File: config.mk
export PLATFORM = asap7
export DESIGN_NAME = uart_rx_deser_cfg
export DESIGN_NICKNAME = d
export VERILOG_FILES = /design/src/rtl/uart_rx_deser_cfg.sv
export SDC_FILE = /design/constraint.sdc
export NUM_CORES = 1
export LEC_CHECK = 0
export BUFFER_PORTS_ARGS = -buffer_cell BUFx2_ASAP7_75t_R
export CORE_ASPECT_RATIO = 2
export CORE_UTILIZATION = 35
export CORNER = BC
export DETAILED_ROUTE_END_ITERATION = 16
export GPL_ROUTABILITY_DRIVEN = 0
export PLACE_DENSITY = 0.63
export SLEW_MARGIN = 40
export SYNTH_ARGS = -nofsm -noshare
export SYNTH_HDL_FRONTEND = slang
export SYNTH_SLANG_ARGS = --single-unit
export TNS_END_PERCENT = 100
File: constraint.sdc
# times in ps, capacitances in fF
create_clock -name clk_i -period 200 [get_ports clk_i]
set_input_delay 10 -clock clk_i [delete_from_list [all_inputs] [get_ports clk_i]]
set_output_delay 10 -clock clk_i [all_outputs]
set_load 3 [all_outputs]
File: src/rtl/uart_rx_deser_cfg.sv
// uart_rx_deser_cfg: runtime-configurable UART receive deserialiser.
// Supports 5..MAX_WORD_WIDTH data bits, none/even/odd parity, and 1 or 2 stop bits.
// A registered holding stage presents each word with its parity/frame/break status.
// Optional feature macro: UART_RX_MAJORITY_EN. When defined, each bit is the 2-of-3 majority
// of the synced line on the ticks where tick_ctr is 2, 1 and 0. When undefined, one sample
// is taken at tick_ctr==0.
module uart_rx_deser_cfg #(
  parameter int MAX_WORD_WIDTH = 8,
  parameter int OVERSAMPLING   = 16,
  parameter int SYNC_STAGES    = 2
) (
  input  logic                                clk_i,
  input  logic                                rst_i,
  input  logic                                tick_i,
  input  logic                                din_i,
  input  logic [$clog2(MAX_WORD_WIDTH+1)-1:0] cfg_word_len_i,
  input  logic [1:0]                          cfg_parity_i,
  input  logic                                cfg_stop2_i,
  output logic [MAX_WORD_WIDTH-1:0]           dout_o,
  output logic                                dout_valid_o,
  input  logic                                dout_ready_i,
  output logic                                parity_err_o,
  output logic                                frame_err_o,
  output logic                                break_det_o,
  output logic                                overrun_o,
  output logic                                active_o
);

  localparam int WLW = $clog2(MAX_WORD_WIDTH + 1);
  localparam int TCW = $clog2(OVERSAMPLING);

  localparam logic [TCW-1:0] TC_ZERO = {TCW{1'b0}};
  localparam logic [TCW-1:0] TC_ONE  = TCW'(1);
  localparam logic [TCW-1:0] TC_HALF = TCW'(OVERSAMPLING / 2 - 1);
  localparam logic [TCW-1:0] TC_FULL = TCW'(OVERSAMPLING - 1);
  localparam logic [WLW-1:0] WL_ZERO = {WLW{1'b0}};
  localparam logic [WLW-1:0] WL_ONE  = WLW'(1);
  localparam logic [MAX_WORD_WIDTH-1:0] WORD_ZERO = {MAX_WORD_WIDTH{1'b0}};
  localparam logic [MAX_WORD_WIDTH-1:0] WORD_LSB  = MAX_WORD_WIDTH'(1);

  typedef enum logic [2:0] {
    S_IDLE      = 3'd0,
    S_START     = 3'd1,
    S_DATA      = 3'd2,
    S_PARITY    = 3'd3,
    S_STOP1     = 3'd4,
    S_STOP2     = 3'd5,
    S_WAIT_IDLE = 3'd6
  } state_e;

  // Expected parity bit: even parity repeats the data XOR, odd parity inverts it.
  function automatic logic exp_parity(input logic data_xor, input logic odd);
    return data_xor ^ odd;
  endfunction

  state_e                    state_q;
  logic [SYNC_STAGES-1:0]    sync_q;
  logic [TCW-1:0]            tick_ctr_q;
  logic [WLW-1:0]            bit_cnt_q;
  logic [WLW-1:0]            wl_q;
  logic                      par_en_q;
  logic                      par_odd_q;
  logic                      stop2_q;
  logic [MAX_WORD_WIDTH-1:0] shift_q;
  logic                      par_acc_q;
  logic                      perr_f_q;
  logic                      ferr_f_q;
  logic                      brk_f_q;
  logic [MAX_WORD_WIDTH-1:0] dout_q;
  logic                      dout_valid_q;
  logic                      parity_err_q;
  logic                      frame_err_q;
  logic                      break_det_q;
  logic                      overrun_q;

  logic                      din_s;
  logic                      sample_s;
  logic                      mid_s;
  logic                      bit_state_s;
  logic                      complete_s;
  logic                      fin_ferr_s;
  logic                      fin_brk_s;
  logic [MAX_WORD_WIDTH-1:0] bit_mask_s;

  // Metastability chain for the asynchronous serial line; idles high.
  always_ff @(posedge clk_i or posedge rst_i) begin
    if (rst_i) begin
      sync_q <= {SYNC_STAGES{1'b1}};
    end else begin
      sync_q <= {sync_q[SYNC_STAGES-2:0], din_i};
    end
  end

  assign din_s = sync_q[SYNC_STAGES-1];

`ifdef UART_RX_MAJORITY_EN
  logic [1:0] maj_q;

  // 2-of-3 vote over three consecutive samples.
  function automatic logic maj3(input logic a, input logic b, input logic c);
    return (a & b) | (a & c) | (b & c);
  endfunction

  // Capture the two early votes (tick_ctr 2 and 1) of every bit period.
  always_ff @(posedge clk_i or posedge rst_i) begin
    if (rst_i) begin
      maj_q <= 2'b11;
    end else if (tick_i && bit_state_s) begin
      if (tick_ctr_q == TCW'(2)) begin
        maj_q[1] <= din_s;
      end else if (tick_ctr_q == TC_ONE) begin
        maj_q[0] <= din_s;
      end
    end
  end

  assign sample_s = maj3(maj_q[1], maj_q[0], din_s);
`else
  assign sample_s = din_s;
`endif

  assign bit_state_s = (state_q inside {S_START, S_DATA, S_PARITY, S_STOP1, S_STOP2});
  assign mid_s       = tick_i && (tick_ctr_q == TC_ZERO);
  assign fin_ferr_s  = ferr_f_q | ~sample_s;
  assign fin_brk_s   = brk_f_q & ~sample_s;
  assign complete_s  = mid_s && (((state_q == S_STOP1) && !stop2_q) || (state_q == S_STOP2));
  assign bit_mask_s  = WORD_LSB << bit_cnt_q;

  // Frame FSM plus holding stage: bit timing, shifting, error tracking, handshake.
  always_ff @(posedge clk_i or posedge rst_i) begin
    if (rst_i) begin
      state_q      <= S_IDLE;
      tick_ctr_q   <= TC_ZERO;
      bit_cnt_q    <= WL_ZERO;
      wl_q         <= WL_ZERO;
      par_en_q     <= 1'b0;
      par_odd_q    <= 1'b0;
      stop2_q      <= 1'b0;
      shift_q      <= WORD_ZERO;
      par_acc_q    <= 1'b0;
      perr_f_q     <= 1'b0;
      ferr_f_q     <= 1'b0;
      brk_f_q      <= 1'b0;
      dout_q       <= WORD_ZERO;
      dout_valid_q <= 1'b0;
      parity_err_q <= 1'b0;
      frame_err_q  <= 1'b0;
      break_det_q  <= 1'b0;
      overrun_q    <= 1'b0;
    end else begin
      if (tick_i && bit_state_s) begin
        tick_ctr_q <= (tick_ctr_q == TC_ZERO) ? TC_FULL : (tick_ctr_q - TC_ONE);
      end

      case (state_q)
        S_IDLE: begin
          if (tick_i && !din_s) begin
            state_q    <= S_START;
            tick_ctr_q <= TC_HALF;
            wl_q       <= cfg_word_len_i;
            par_en_q   <= cfg_parity_i[0] ^ cfg_parity_i[1];
            par_odd_q  <= cfg_parity_i[1];
            stop2_q    <= cfg_stop2_i;
            bit_cnt_q  <= WL_ZERO;
            shift_q    <= WORD_ZERO;
            par_acc_q  <= 1'b0;
            perr_f_q   <= 1'b0;
            ferr_f_q   <= 1'b0;
            brk_f_q    <= 1'b1;
          end
        end
        S_START: begin
          if (mid_s) begin
            state_q <= sample_s ? S_IDLE : S_DATA;
          end
        end
        S_DATA: begin
          if (mid_s) begin
            if (sample_s) begin
              shift_q <= shift_q | bit_mask_s;
            end
            par_acc_q <= par_acc_q ^ sample_s;
            brk_f_q   <= brk_f_q & ~sample_s;
            if (bit_cnt_q == (wl_q - WL_ONE)) begin
              state_q <= par_en_q ? S_PARITY : S_STOP1;
            end else begin
              bit_cnt_q <= bit_cnt_q + WL_ONE;
            end
          end
        end
        S_PARITY: begin
          if (mid_s) begin
            perr_f_q <= (sample_s != exp_parity(par_acc_q, par_odd_q));
            brk_f_q  <= brk_f_q & ~sample_s;
            state_q  <= S_STOP1;
          end
        end
        S_STOP1: begin
          if (mid_s) begin
            if (stop2_q) begin
              ferr_f_q <= fin_ferr_s;
              brk_f_q  <= fin_brk_s;
              state_q  <= S_STOP2;
            end else begin
              state_q <= fin_brk_s ? S_WAIT_IDLE : S_IDLE;
            end
          end
        end
        S_STOP2: begin
          if (mid_s) begin
            state_q <= fin_brk_s ? S_WAIT_IDLE : S_IDLE;
          end
        end
        S_WAIT_IDLE: begin
          if (din_s) begin
            state_q <= S_IDLE;
          end
        end
        default: begin
          state_q <= S_IDLE;
        end
      endcase

      // Holding stage: a completed word loads if the slot is free or being drained,
      // otherwise it is dropped and overrun pulses.
      overrun_q <= 1'b0;
      if (complete_s) begin
        if (!dout_valid_q || dout_ready_i) begin
          dout_q       <= shift_q;
          dout_valid_q <= 1'b1;
          parity_err_q <= perr_f_q;
          frame_err_q  <= fin_ferr_s;
          break_det_q  <= fin_brk_s;
        end else begin
          overrun_q <= 1'b1;
        end
      end else if (dout_valid_q && dout_ready_i) begin
        dout_valid_q <= 1'b0;
      end
    end
  end

  assign dout_o       = dout_q;
  assign dout_valid_o = dout_valid_q;
  assign parity_err_o = parity_err_q;
  assign frame_err_o  = frame_err_q;
  assign break_det_o  = break_det_q;
  assign overrun_o    = overrun_q;
  assign active_o     = (state_q != S_IDLE);

endmodule

-- Yosys cells after proc, flatten, opt, wreduce, memory -nomap -nowiden
Index checks and enable logic that the tools add are counted.
- bits in registers: 45
- output and inout port bits: 14
- input port bits: 12
- logic and storage cells: 125
- add/subtract/negate cells: 3
- bitwise gates (word level): 7
- reductions and logical operators: 31
- shift operators: 1
- mux-type cells: 43
- eq/ne operators: 21
- operators with widths (cell ; count):
    two-way mux 3 bit ; 11
    two-way mux 4 bit ; 7
    two-way mux 8 bit ; 3
    one-hot mux 3 bit (7 select lines) ; 1
    inequality test 2 bit (second input constant) ; 10
    one-hot mux 8 bit (2 select lines) ; 1
    two-way mux 1 bit ; 14
    AND reduction 4 bit ; 3
    equality test 3 bit (second input constant) ; 3
    OR 8 bit ; 1
    one-hot mux 4 bit (2 select lines) ; 1
    AND reduction 8 bit ; 1
    nonzero test 2 bit ; 4
    << shifter 1 x 4 -> 8 bit (first input constant) ; 1
    subtractor 4 x 1 -> 4 bit (second input constant) ; 2
    equality test 3 x 2 -> 1 bit (second input constant) ; 2
    logical AND 1 bit ; 6
    inequality test 2 x 1 -> 1 bit (second input constant) ; 3
    one-hot mux 1 bit (2 select lines) ; 3
    AND reduction 2 bit ; 3
    AND reduction 3 bit ; 2
    nonzero test 3 bit ; 2
    AND reduction 5 bit ; 1
    nonzero test 5 bit ; 1
    other kinds (15) ; 20

-- Longest topological paths before layout
Gate-level depths: netlist of run 1.
- depth after elaboration: 6
- gate-level depth with buffers: 7

-- Worst setup path before layout of run 1
OpenSTA, ideal clock, no wires.
- path kind: register to register
- start point: register tick_ctr_q[1]
- end point: register shift_q[2]
- path buffers: 2
- stages on the path, launching flop included: 7
- period minus slack after synthesis: 192.7 ps
- arrival time: 177.1 ps
- slack: 7.3 ps
- cell sequence: DFFASRHQNx1 AND5x1 BUFx3 NAND3x1 BUFx4f OR4x1 OAI22x1
- word-level cells in the longest chain between the ends: 4
- ends and longest elaborated chain (element ; RTL line ; RTL):
    from (decl) ; 58 ; logic [TCW-1:0] tick_ctr_q;
    from (signal assigned) ; 152 ; tick_ctr_q <= (tick_ctr_q == TC_ZERO) ? TC_FULL : (tick_ctr_q - TC_ONE);
    zero test 4 bit ; 123 ; assign mid_s = tick_i && (tick_ctr_q == TC_ZERO);
    logical AND 1 bit ; 123 ;
    inequality test 2 bit (no source line) ; n/a ;
    AND reduction 4 bit (no source line) ; n/a ;
    to (signal assigned) ; 180 ; shift_q <= shift_q | bit_mask_s;
    to (decl) ; 64 ; logic [MAX_WORD_WIDTH-1:0] shift_q;
No other way between the ends.
A chain may end at the register's enable or synchronous reset.

-- Worst setup path after layout of run 1
- start point: register state_q[1]
- end point: register par_en_q
- word-level cells in the longest chain between the ends: 2
- ends and longest elaborated chain (element ; RTL line ; RTL):
    from (decl) ; 56 ; state_e state_q;
    from (signal assigned) ; 174 ; state_q <= sample_s ? S_IDLE : S_DATA;
    from (signal assigned) ; 185 ; state_q <= par_en_q ? S_PARITY : S_STOP1;
    from (signal assigned) ; 205 ; state_q <= fin_brk_s ? S_WAIT_IDLE : S_IDLE;
    zero test 3 bit ; 155 ; case (state_q)
    AND reduction 2 bit (no source line) ; n/a ;
    to (signal assigned) ; 161 ; par_en_q <= cfg_parity_i[0] ^ cfg_parity_i[1];
    to (decl) ; 61 ; logic par_en_q;
No other way between the ends.

==> flow_summary.ini, run 1 <==
[synthesis]
synth_cell_type_count = 40
synth_area_leader_cell = DFFASRHQNx1
yosys_warnings = 1
synthSimpleGateAreaFrac = 0.198
synth_area_per_cell_sq_um = 0.151
synthCells = 239
synth_area_leaders = DFFASRHQNx1 (47%), NAND2x1 (7.0%), OA21x2 (5.4%)
synth_fa_ha_area_frac = 0
synth_compound_area_frac = 0.195
netlist_area_sq_um = 36.1
ys_ff_latch = 45
synth_comb_area_leader = simple AND/OR/NAND/NOR gates
synth_top_area_share = 0.472
synth-xor-area-share = 0.0541
synthArstFlopShare = 1.00
yosysSeqAreaShare = 0.472
synth_ff_type = DFFASRHQNx1

[routing]
vias_per_cell = 5.40
num_vias = 2431
wl_um = 631
first_iter_violations = 37
route.detailed.drc = 0
routedWlPerCell_um = 1.40
firstDrtPassIters = 2
detail-route-antenna-nets = 0

[placement]
dpl.hpwl_um = 487
io_buffer_count = 25

[power_and_ir_drop]
clock_power_share = 0.208
p_leak_uw = 0.0262
power.switching_uw = 377
power_frac_seq = 0.408
intPower_uw = 691
p_per_area_mw_per_mm2 = 23000
pwr-share-comb = 0.384
swShare = 0.353
ir_worst_vdd_v = 0.00670

[job]
drv_cap = 0

[layout]
diodes = 0
layout-drive-gt1-share = 0.387
final_cell_mix = DFFASRHQNx1 (45), TIEHIx1 (45), BUFx2 (44)
num-nets-final = 357
areaGrowthSynthToFinish_pct = 28.6

[grt]
grt_pass1_vias = 2375
grt_use_total = 0.0545
grt_pass1_wl_um = 1060
grt-ovfl-total = 0
grt_max_degree = 46

[worst_setup_path]
crit_family = simple AND/OR/NAND/NOR gates
end_kind = flop
crit_chain = AND3x4 -> INVx4 -> OR3x2 -> BUFx3 -> NAND2x1 -> OA21x2
path_class = reg -> reg
cpPeakStageDelay_ps = 57
cp_data_required_time_ps = 231
start_kind = flop
cp_num_buf_inv = 2
critPathSlowestCell = DFFASRHQNx1
critPathMaxFanout = 10
critical_path_arrival_ps = 225

[cts]
tritoncts = built
clkSlewWorstSetupHoldPaths_ps = 20
clkLatencyLatePin_ps = 44
clk_path_buf_depth = 2
cts_max_level = 2
root_buffer = BUFx4
cts_buffers = 5
clock-sinks = 45

[sta]
hold_slack_ps = 1.67
fmaxAchievable_mhz = 5150
final-hold-violation-count = 0
finClkSkew_ps = 3.46
fin_crit_sh = 0.971
min_period_ps = 194
rsz0062_at_grt = no
slew_headroom = 0.659
slew_violations = 0
setup_viol = 0
tightest_slew_ps = 109
setup_tns_ps = 0

[die]
die_w_um = 9.19
rows = 52
dieArea_sq_um = 150
die_h_um = 16.4
io_pins = 26
coreArea_sq_um = 100
initial_core_util = 0.361

[min_path]
hold_path.class = in -> reg

[run_status]
status = completed
[power groups by stage]
stage | Clock, uW | Sequential [uW] | Combinational (uW)
floorplan | 0 | 436 | 335
global placement | 0 | 442 | 399
CTS | 228 | 433 | 410
global route | 236 | 441 | 427
finish | 222 | 436 | 411
detailed placement | 0 | 443 | 400
[cells in the mapped netlist (5+ instances only)]
cell type    number
AND2x2            5
AND3x1           11
AO21x1           10
AOI21x1           6
BUFx3             5
DFFASRHQNx1      45
INVx1            28
NAND2x1          29
OA211x2           9
OA21x2           19
OR3x1             7
XNOR2x2           7
[sequential cells by signal (all words and copies together), names as in the netlist, 2 cells and up]
name and flops:
dout_o 8, shift_q 8, bit_cnt_q 4, tick_ctr_q 4
wl_q 4, state_q 3, sync_q 2
[worst min-delay path: stages]
cell    delay (ps)
BUFx2           10
BUFx2           12
OR2x2           15
OA21x2          11
[through the flow]
stage / setup slack [ps] / utilization / instances / instance area [sq um] / power (uW)
6_report: 5.77 / 0.465 / 450 / 46.5 / 1070
5_1_grt: 1.33 / 0.465 / 450 / 46.5 / 1100
4_1_cts: 0.942 / 0.461 / 449 / 46.2 / 1070
3_5_place_dp: 3.57 / 0.436 / 422 / 43.7 / 843
3_3_place_gp: 5.15 / 0.436 / 422 / 43.7 / 841
2_1_floorplan: 7.30 / - / 283 / 38.1 / 771
[layout make-up]
class | instances | area, sq um
inverter | 31 | 1.46
sequential | 45 | 17.1
clock buffer | 6 | 0.744
fill | 574 | 53.6
clock inverter | 2 | 0.394
tie | 45 | 1.97
tap | 104 | 3.03
timing repair buffer | 69 | 5.51
multi-input combinational | 148 | 16.3
[repair_timing]
| action | 4_1_cts | 5_1_grt |
|---|---|---|
| hold buffers | 19 | 0 |
| hold endpoints to repair | 26 | 0 |
| setup endpoints to repair | 0 | 11 |
| gates resized for setup | 0 | 1 |
| setup buffers | 0 | 1 |
[logic make-up after synthesis]
family,count (synthesis)
and+or+nand+nor,75
buffers and inverters,45
DFF,45
xor gates and xnor gates,12
other,1
AOI/OAI and AO/OA,61
[layer usage]
metal	track usage	wire, um	vias up
M5	0.0204	19	0
M2	0.0923	201	1360
M6	0	0	0
M4	0.0144	32	16
M3	0.134	378	92
M7	0	0	-
M1	-	-	963
[worst paths after layout]
path | cells after the start | from | slack, ps | end
max | 6 | state_q[1] | 6 | par_en_q
min | 4 | cfg_word_len_i[0] | 2 | wl_q[0]
max reg2reg | 6 | state_q[1] | 6 | par_en_q
min reg2reg | 1 | sync_q[0] | 31 | sync_q[1]
max in group asynchronous | 4 | rst_i | 150 | sync_q[0]
min in group asynchronous | 4 | rst_i | 6 | state_q[1]
Note: power is estimated with default switching activity, not from simulation.
==> inputs of run 2 (changes only) <==
--- a/config.mk
+++ b/config.mk
@@ -10,8 +10,8 @@
 export CORE_UTILIZATION = 35
 export CORNER = BC
 export DETAILED_ROUTE_END_ITERATION = 16
-export GPL_ROUTABILITY_DRIVEN = 0
 export PLACE_DENSITY = 0.63
+export SETUP_SLACK_MARGIN = 20.0
 export SLEW_MARGIN = 40
 export SYNTH_ARGS = -nofsm -noshare
 export SYNTH_HDL_FRONTEND = slang
==> run 2 against run 1 <==
Sequential share of layout area shrank 2.6 points. Highest routed layer unchanged. Count of clock-buffer cells in the layout is the same. Critical path depth is the same.
==> flow_summary.ini, run 2 (synthesis results as in run 1) <==
[worst_setup_path]
cp_num_buf_inv = 2
path_depth = 6
rr_endpoint = state_q[2]
start_kind = flop
cpPeakStageDelay_ps = 53
cp_data_required_time_ps = 231
crit_chain = BUFx3 -> INVx3 -> AO21x1 -> AOI22x1 -> OR3x1 -> AND3x1
rrSetupSlack_ps = 12
reg2reg_depth = 6
crit_family = flip-flops
reg2reg_from = state_q[1]
end_kind = flop
critical_path_arrival_ps = 219
critPathSlowestCell = DFFASRHQNx1
critPathMaxFanout = 11
path_class = reg -> reg

[layout]
fillers = 562
layout-drive-gt1-share = 0.472
instances_no_fill = 475
areaGrowthSynthToFinish_pct = 38.5
diodes = 0
num-nets-final = 382
final_cell_mix = BUFx2 (46), DFFASRHQNx1 (45), TIEHIx1 (45)
multi_input_area_sq_um = 17.9
final_common_cell = BUFx2
postLayoutCellArea_sq_um = 50.1
seqCellArea_sq_um = 17.1

[die]
initial_core_util = 0.361
dieArea_sq_um = 150
die_w_um = 9.19
coreArea_sq_um = 100
rows = 52
die_h_um = 16.4
io_pins = 26

[sta]
slew_violations = 0
final-hold-violation-count = 0
timing.final.ws_setup_ps = 12.5
setup_viol = 0
slew_headroom = 0.776
tightest_slew_ps = 71.6
fin_crit_sh = 0.938
finClkSkew_ps = 2.76
fmaxAchievable_mhz = 5330
min_period_ps = 188
rsz0062_at_grt = yes
setup_tns_ps = 0

[routing]
wl_um = 708
detail-route-antenna-nets = 0
routedWlPerCell_um = 1.49
wl_m2_um = 229
firstDrtPassIters = 2
route.detailed.drc = 0
wl_m4_um = 29
wl_m3_um = 427
vias_per_cell = 5.45
first_iter_violations = 75
num_vias = 2590

[grt]
grt_pass1_wl_um = 1120
grt_max_degree = 46
grt_pass1_vias = 2376
grt-ovfl-total = 0
grt_use_total = 0.0582

[power_and_ir_drop]
p_leak_uw = 0.0310
p_per_area_mw_per_mm2 = 22200
ir_worst_vdd_v = 0.00499

[run_status]
status = completed

[min_path]
hold_path.class = in -> reg
hp-start = cfg_word_len_i[0]
whs_path_depth = 4
min_to = wl_q[0]

[cts]
tritoncts = built
clock-sinks = 45
cts_max_level = 2
root_buffer = BUFx4
clkLatencyLatePin_ps = 44
clkSlewWorstSetupHoldPaths_ps = 20
cts_buffers = 5
clk_path_buf_depth = 2

[placement]
io_buffer_count = 25
preCtsSetupSlack_ps = 6.62
place_inst = 418
gp_congestion = 0.492
post_dp_cell_area_sq_um = 43.6
dpl.hpwl_um = 486

[job]
drv_cap = 0
[run 2: changes by cell type in the layout (fill, tap and decap cells not counted), moves of 2 or more]
cell     before  now
BUFx2        44   46
BUFx3        23   36
BUFx6f        2    8
NAND2x1      29   15
NAND2x2       0   14
[run 2: worst min-delay path, delay by kind of cell]
| family | cells | cell delay (ps) |
|---|---|---|
| AOI/OAI and AO/OA | 1 | 12 |
| buffers and inverters | 2 | 22 |
| and+or+nand+nor | 1 | 15 |
[run 2: routing by layer]
metal  part of all wire  global-route usage
M7                    0                   0
M6                    0                   0
M5                0.030              0.0224
M4                0.041              0.0131
M3                 0.60               0.144
M2                 0.32               0.100
[run 2: power by group]
group	switching, uW	internal (uW)	total, uW
clock	116	88.4	204
sequential	81.5	369	451
combinational	208	250	458
[run 2: worst max path at each step]
stage / start / endpoint / slack, ps
floorplan: state_q[1] / dout_o[3] / 15
detailed placement: tick_ctr_q[0] / dout_o[3] / 7
finish: state_q[1] / state_q[2] / 12
global placement: state_q[2] / tick_ctr_q[3] / 9
global route: wl_q[1] / state_q[2] / 10
CTS: wl_q[3] / state_q[0] / 13
[run 2: stage by stage]
step,total power (uW),hold WS [ps],util
2_1_floorplan,780,0.0282,-
4_1_cts,1070,0.256,0.478
3_5_place_dp,834,11.2,0.435
6_report,1110,1.54,0.500
5_1_grt,1150,0.0124,0.500
3_3_place_gp,830,11.1,0.435
[run 2: timing repair]
item                                   in CTS  in global routing
setup buffers                              14                 10
endpoints found under the hold margin      56                  0
cloned                                      2                  3
pin swaps                                  10                 14
hold buffers                               20                  0
setup endpoints to repair                  35                 28
resized for setup                          12                 18
[run 2: area by class of cell]
type	instances	share of cell area
Clock buffer	6	0.0137
Clock inverter	2	0.00320
Tap cell	104	0.0606
Multi-Input combinational cell	151	0.357
Sequential cell	45	0.341
Tie cell	45	0.0393
Inverter	31	0.0297
Timing Repair Buffer	91	0.156
==> inputs of run 3 (changes only) <==
==> config.mk (replaced) <==
export PLATFORM = asap7
export DESIGN_NAME = uart_rx_deser_cfg
export DESIGN_NICKNAME = d
export VERILOG_FILES = /design/src/rtl/uart_rx_deser_cfg.sv
export SDC_FILE = /design/constraint.sdc
export NUM_CORES = 1
export LEC_CHECK = 0
export CORE_ASPECT_RATIO = 2
export CORE_UTILIZATION = 35
export CORNER = BC
export DETAILED_ROUTE_END_ITERATION = 16
export DONT_BUFFER_PORTS = 1
export PLACE_DENSITY = 0.6
export REMOVE_ABC_BUFFERS = 1
export SETUP_SLACK_MARGIN = 20.0
export SLEW_MARGIN = 40
export SYNTH_ARGS = -nofsm -noshare
export SYNTH_HDL_FRONTEND = slang
export SYNTH_SLANG_ARGS = --single-unit
==> run 3 against run 2 <==
Non-clock buffer count decreased by 11. Combinational power fell by 0.9%. First-iteration DRC count is 31% lower. Clock skew is 0.73 ps higher. Sequential share of layout area is 1.4 points higher. Hold slack got worse by 1.2 ps. Critical endpoint unchanged. Largest cell class is now sequential cells.
==> flow_summary.ini, run 3 (synthesis results as in run 1) <==
[placement]
preCtsSetupSlack_ps = -1.68
gp_congestion = 0.494
place_inst = 398
io_buffer_count = 0
dpl.hpwl_um = 503

[grt]
grt_use_total = 0.0628
grt_pass1_vias = 2416
grt-ovfl-total = 0
grt_pass1_wl_um = 1190
grt_max_degree = 38

[routing]
wl_m4_um = 30
detail-route-antenna-nets = 0
wl_m3_um = 449
num_vias = 2559
wl_um = 731
firstDrtPassIters = 2
route.detailed.drc = 0
wl_m2_um = 232
first_iter_violations = 52
routedWlPerCell_um = 1.58
vias_per_cell = 5.52

[die]
dieArea_sq_um = 150
die_h_um = 16.4
initial_core_util = 0.361
coreArea_sq_um = 100
rows = 52
io_pins = 26
die_w_um = 9.19

[sta]
fin_crit_sh = 0.935
timing.final.ws_setup_ps = 13.0
final-hold-violation-count = 0
setup_viol = 0
tightest_slew_ps = 82.3
slew_headroom = 0.743
fmaxAchievable_mhz = 5350
min_period_ps = 187
hold_slack_ps = 0.374
setup_tns_ps = 0
slew_violations = 0
rsz0062_at_grt = yes
finClkSkew_ps = 3.49

[layout]
instances_no_fill = 464
areaGrowthSynthToFinish_pct = 33.0
diodes = 0
num-nets-final = 371
layout-drive-gt1-share = 0.417
fillers = 532
final_cell_mix = DFFASRHQNx1 (45), TIEHIx1 (45), BUFx3 (37)

[worst_setup_path]
path_class = reg -> reg
end_kind = flop
critPathMaxFanout = 7
critical_path_arrival_ps = 218
reg2reg_depth = 5
start_kind = flop
cp_data_required_time_ps = 231

[run_status]
status = completed

[cts]
clkLatencyLatePin_ps = 45
cts_max_level = 2
root_buffer = BUFx4
clk_path_buf_depth = 2
cts_buffers = 5
clock-sinks = 45
tritoncts = built
clkSlewWorstSetupHoldPaths_ps = 22

[power_and_ir_drop]
p_per_area_mw_per_mm2 = 22600
ir_worst_vdd_v = 0.00494
power_uw = 1080
p_leak_uw = 0.0285

[min_path]
hold_path.class = in -> reg
whs_path_depth = 4

[job]
drv_cap = 0
## run 3: what timing repair did
action | 4_1_cts | 5_1_grt
hold buffers | 33 | 2
pin swaps | 21 | 13
setup endpoints to repair | 39 | 36
hold endpoints to repair | 36 | 2
gates cloned | 3 | 0
gates resized for setup | 10 | 0
setup buffers | 18 | 2
## run 3: cell type report
| cell class | count | area, sq um | share of cell area |
|---|---|---|---|
| sequential | 45 | 17.1 | 0.355 |
| multi-input combinational | 151 | 16.9 | 0.351 |
| timing repair buffer | 80 | 6.87 | 0.143 |
| tap | 104 | 3.03 | 0.0631 |
| tie | 45 | 1.97 | 0.0409 |
| inverter | 31 | 1.49 | 0.0309 |
| clock buffer | 5 | 0.510 | 0.0106 |
| clock inverter | 3 | 0.262 | 0.00546 |
## run 3: report_power, final
part           switching, uW  internal, uW
registers               67.3           369
logic                    204           250
clock network            124          70.4
total                    395           690
## run 3: critical path: stages, from the launching register on
cell         delay [ps]
DFFASRHQNx1          53
XNOR2x2              28
AND3x1               18
OA211x2              28
OR2x2                24
AND3x1               20
## run 3: metal layers
metal | share of wire | global-route usage | vias up
M6 | 0 | 0 | 0
M7 | 0 | 0 | -
M1 | - | - | 998
M4 | 0.041 | 0.0139 | 19
M2 | 0.32 | 0.105 | 1467
M3 | 0.61 | 0.160 | 75
M5 | 0.025 | 0.0207 | 0
## run 3: through the flow
step	utilization	cell area, sq um
after CTS	0.477	47.8
after global placement	0.418	41.9
final	0.480	48.1
after floorplan	-	36.6
after detailed placement	0.418	41.9
after global routing	0.480	48.1
## run 3: path summary, 6_finish.rpt
| path | from | end | slack, ps |
|---|---|---|---|
| max in group asynchronous | rst_i | overrun_o | 159 |
| hold reg to reg | sync_q[0] | sync_q[1] | 31 |
| setup reg to reg | wl_q[1] | state_q[2] | 13 |
| hold / removal | cfg_word_len_i[0] | wl_q[0] | 0.4 |
| min in group asynchronous | rst_i | bit_cnt_q[3] | 7 |
| setup / recovery | wl_q[1] | state_q[2] | 13 |
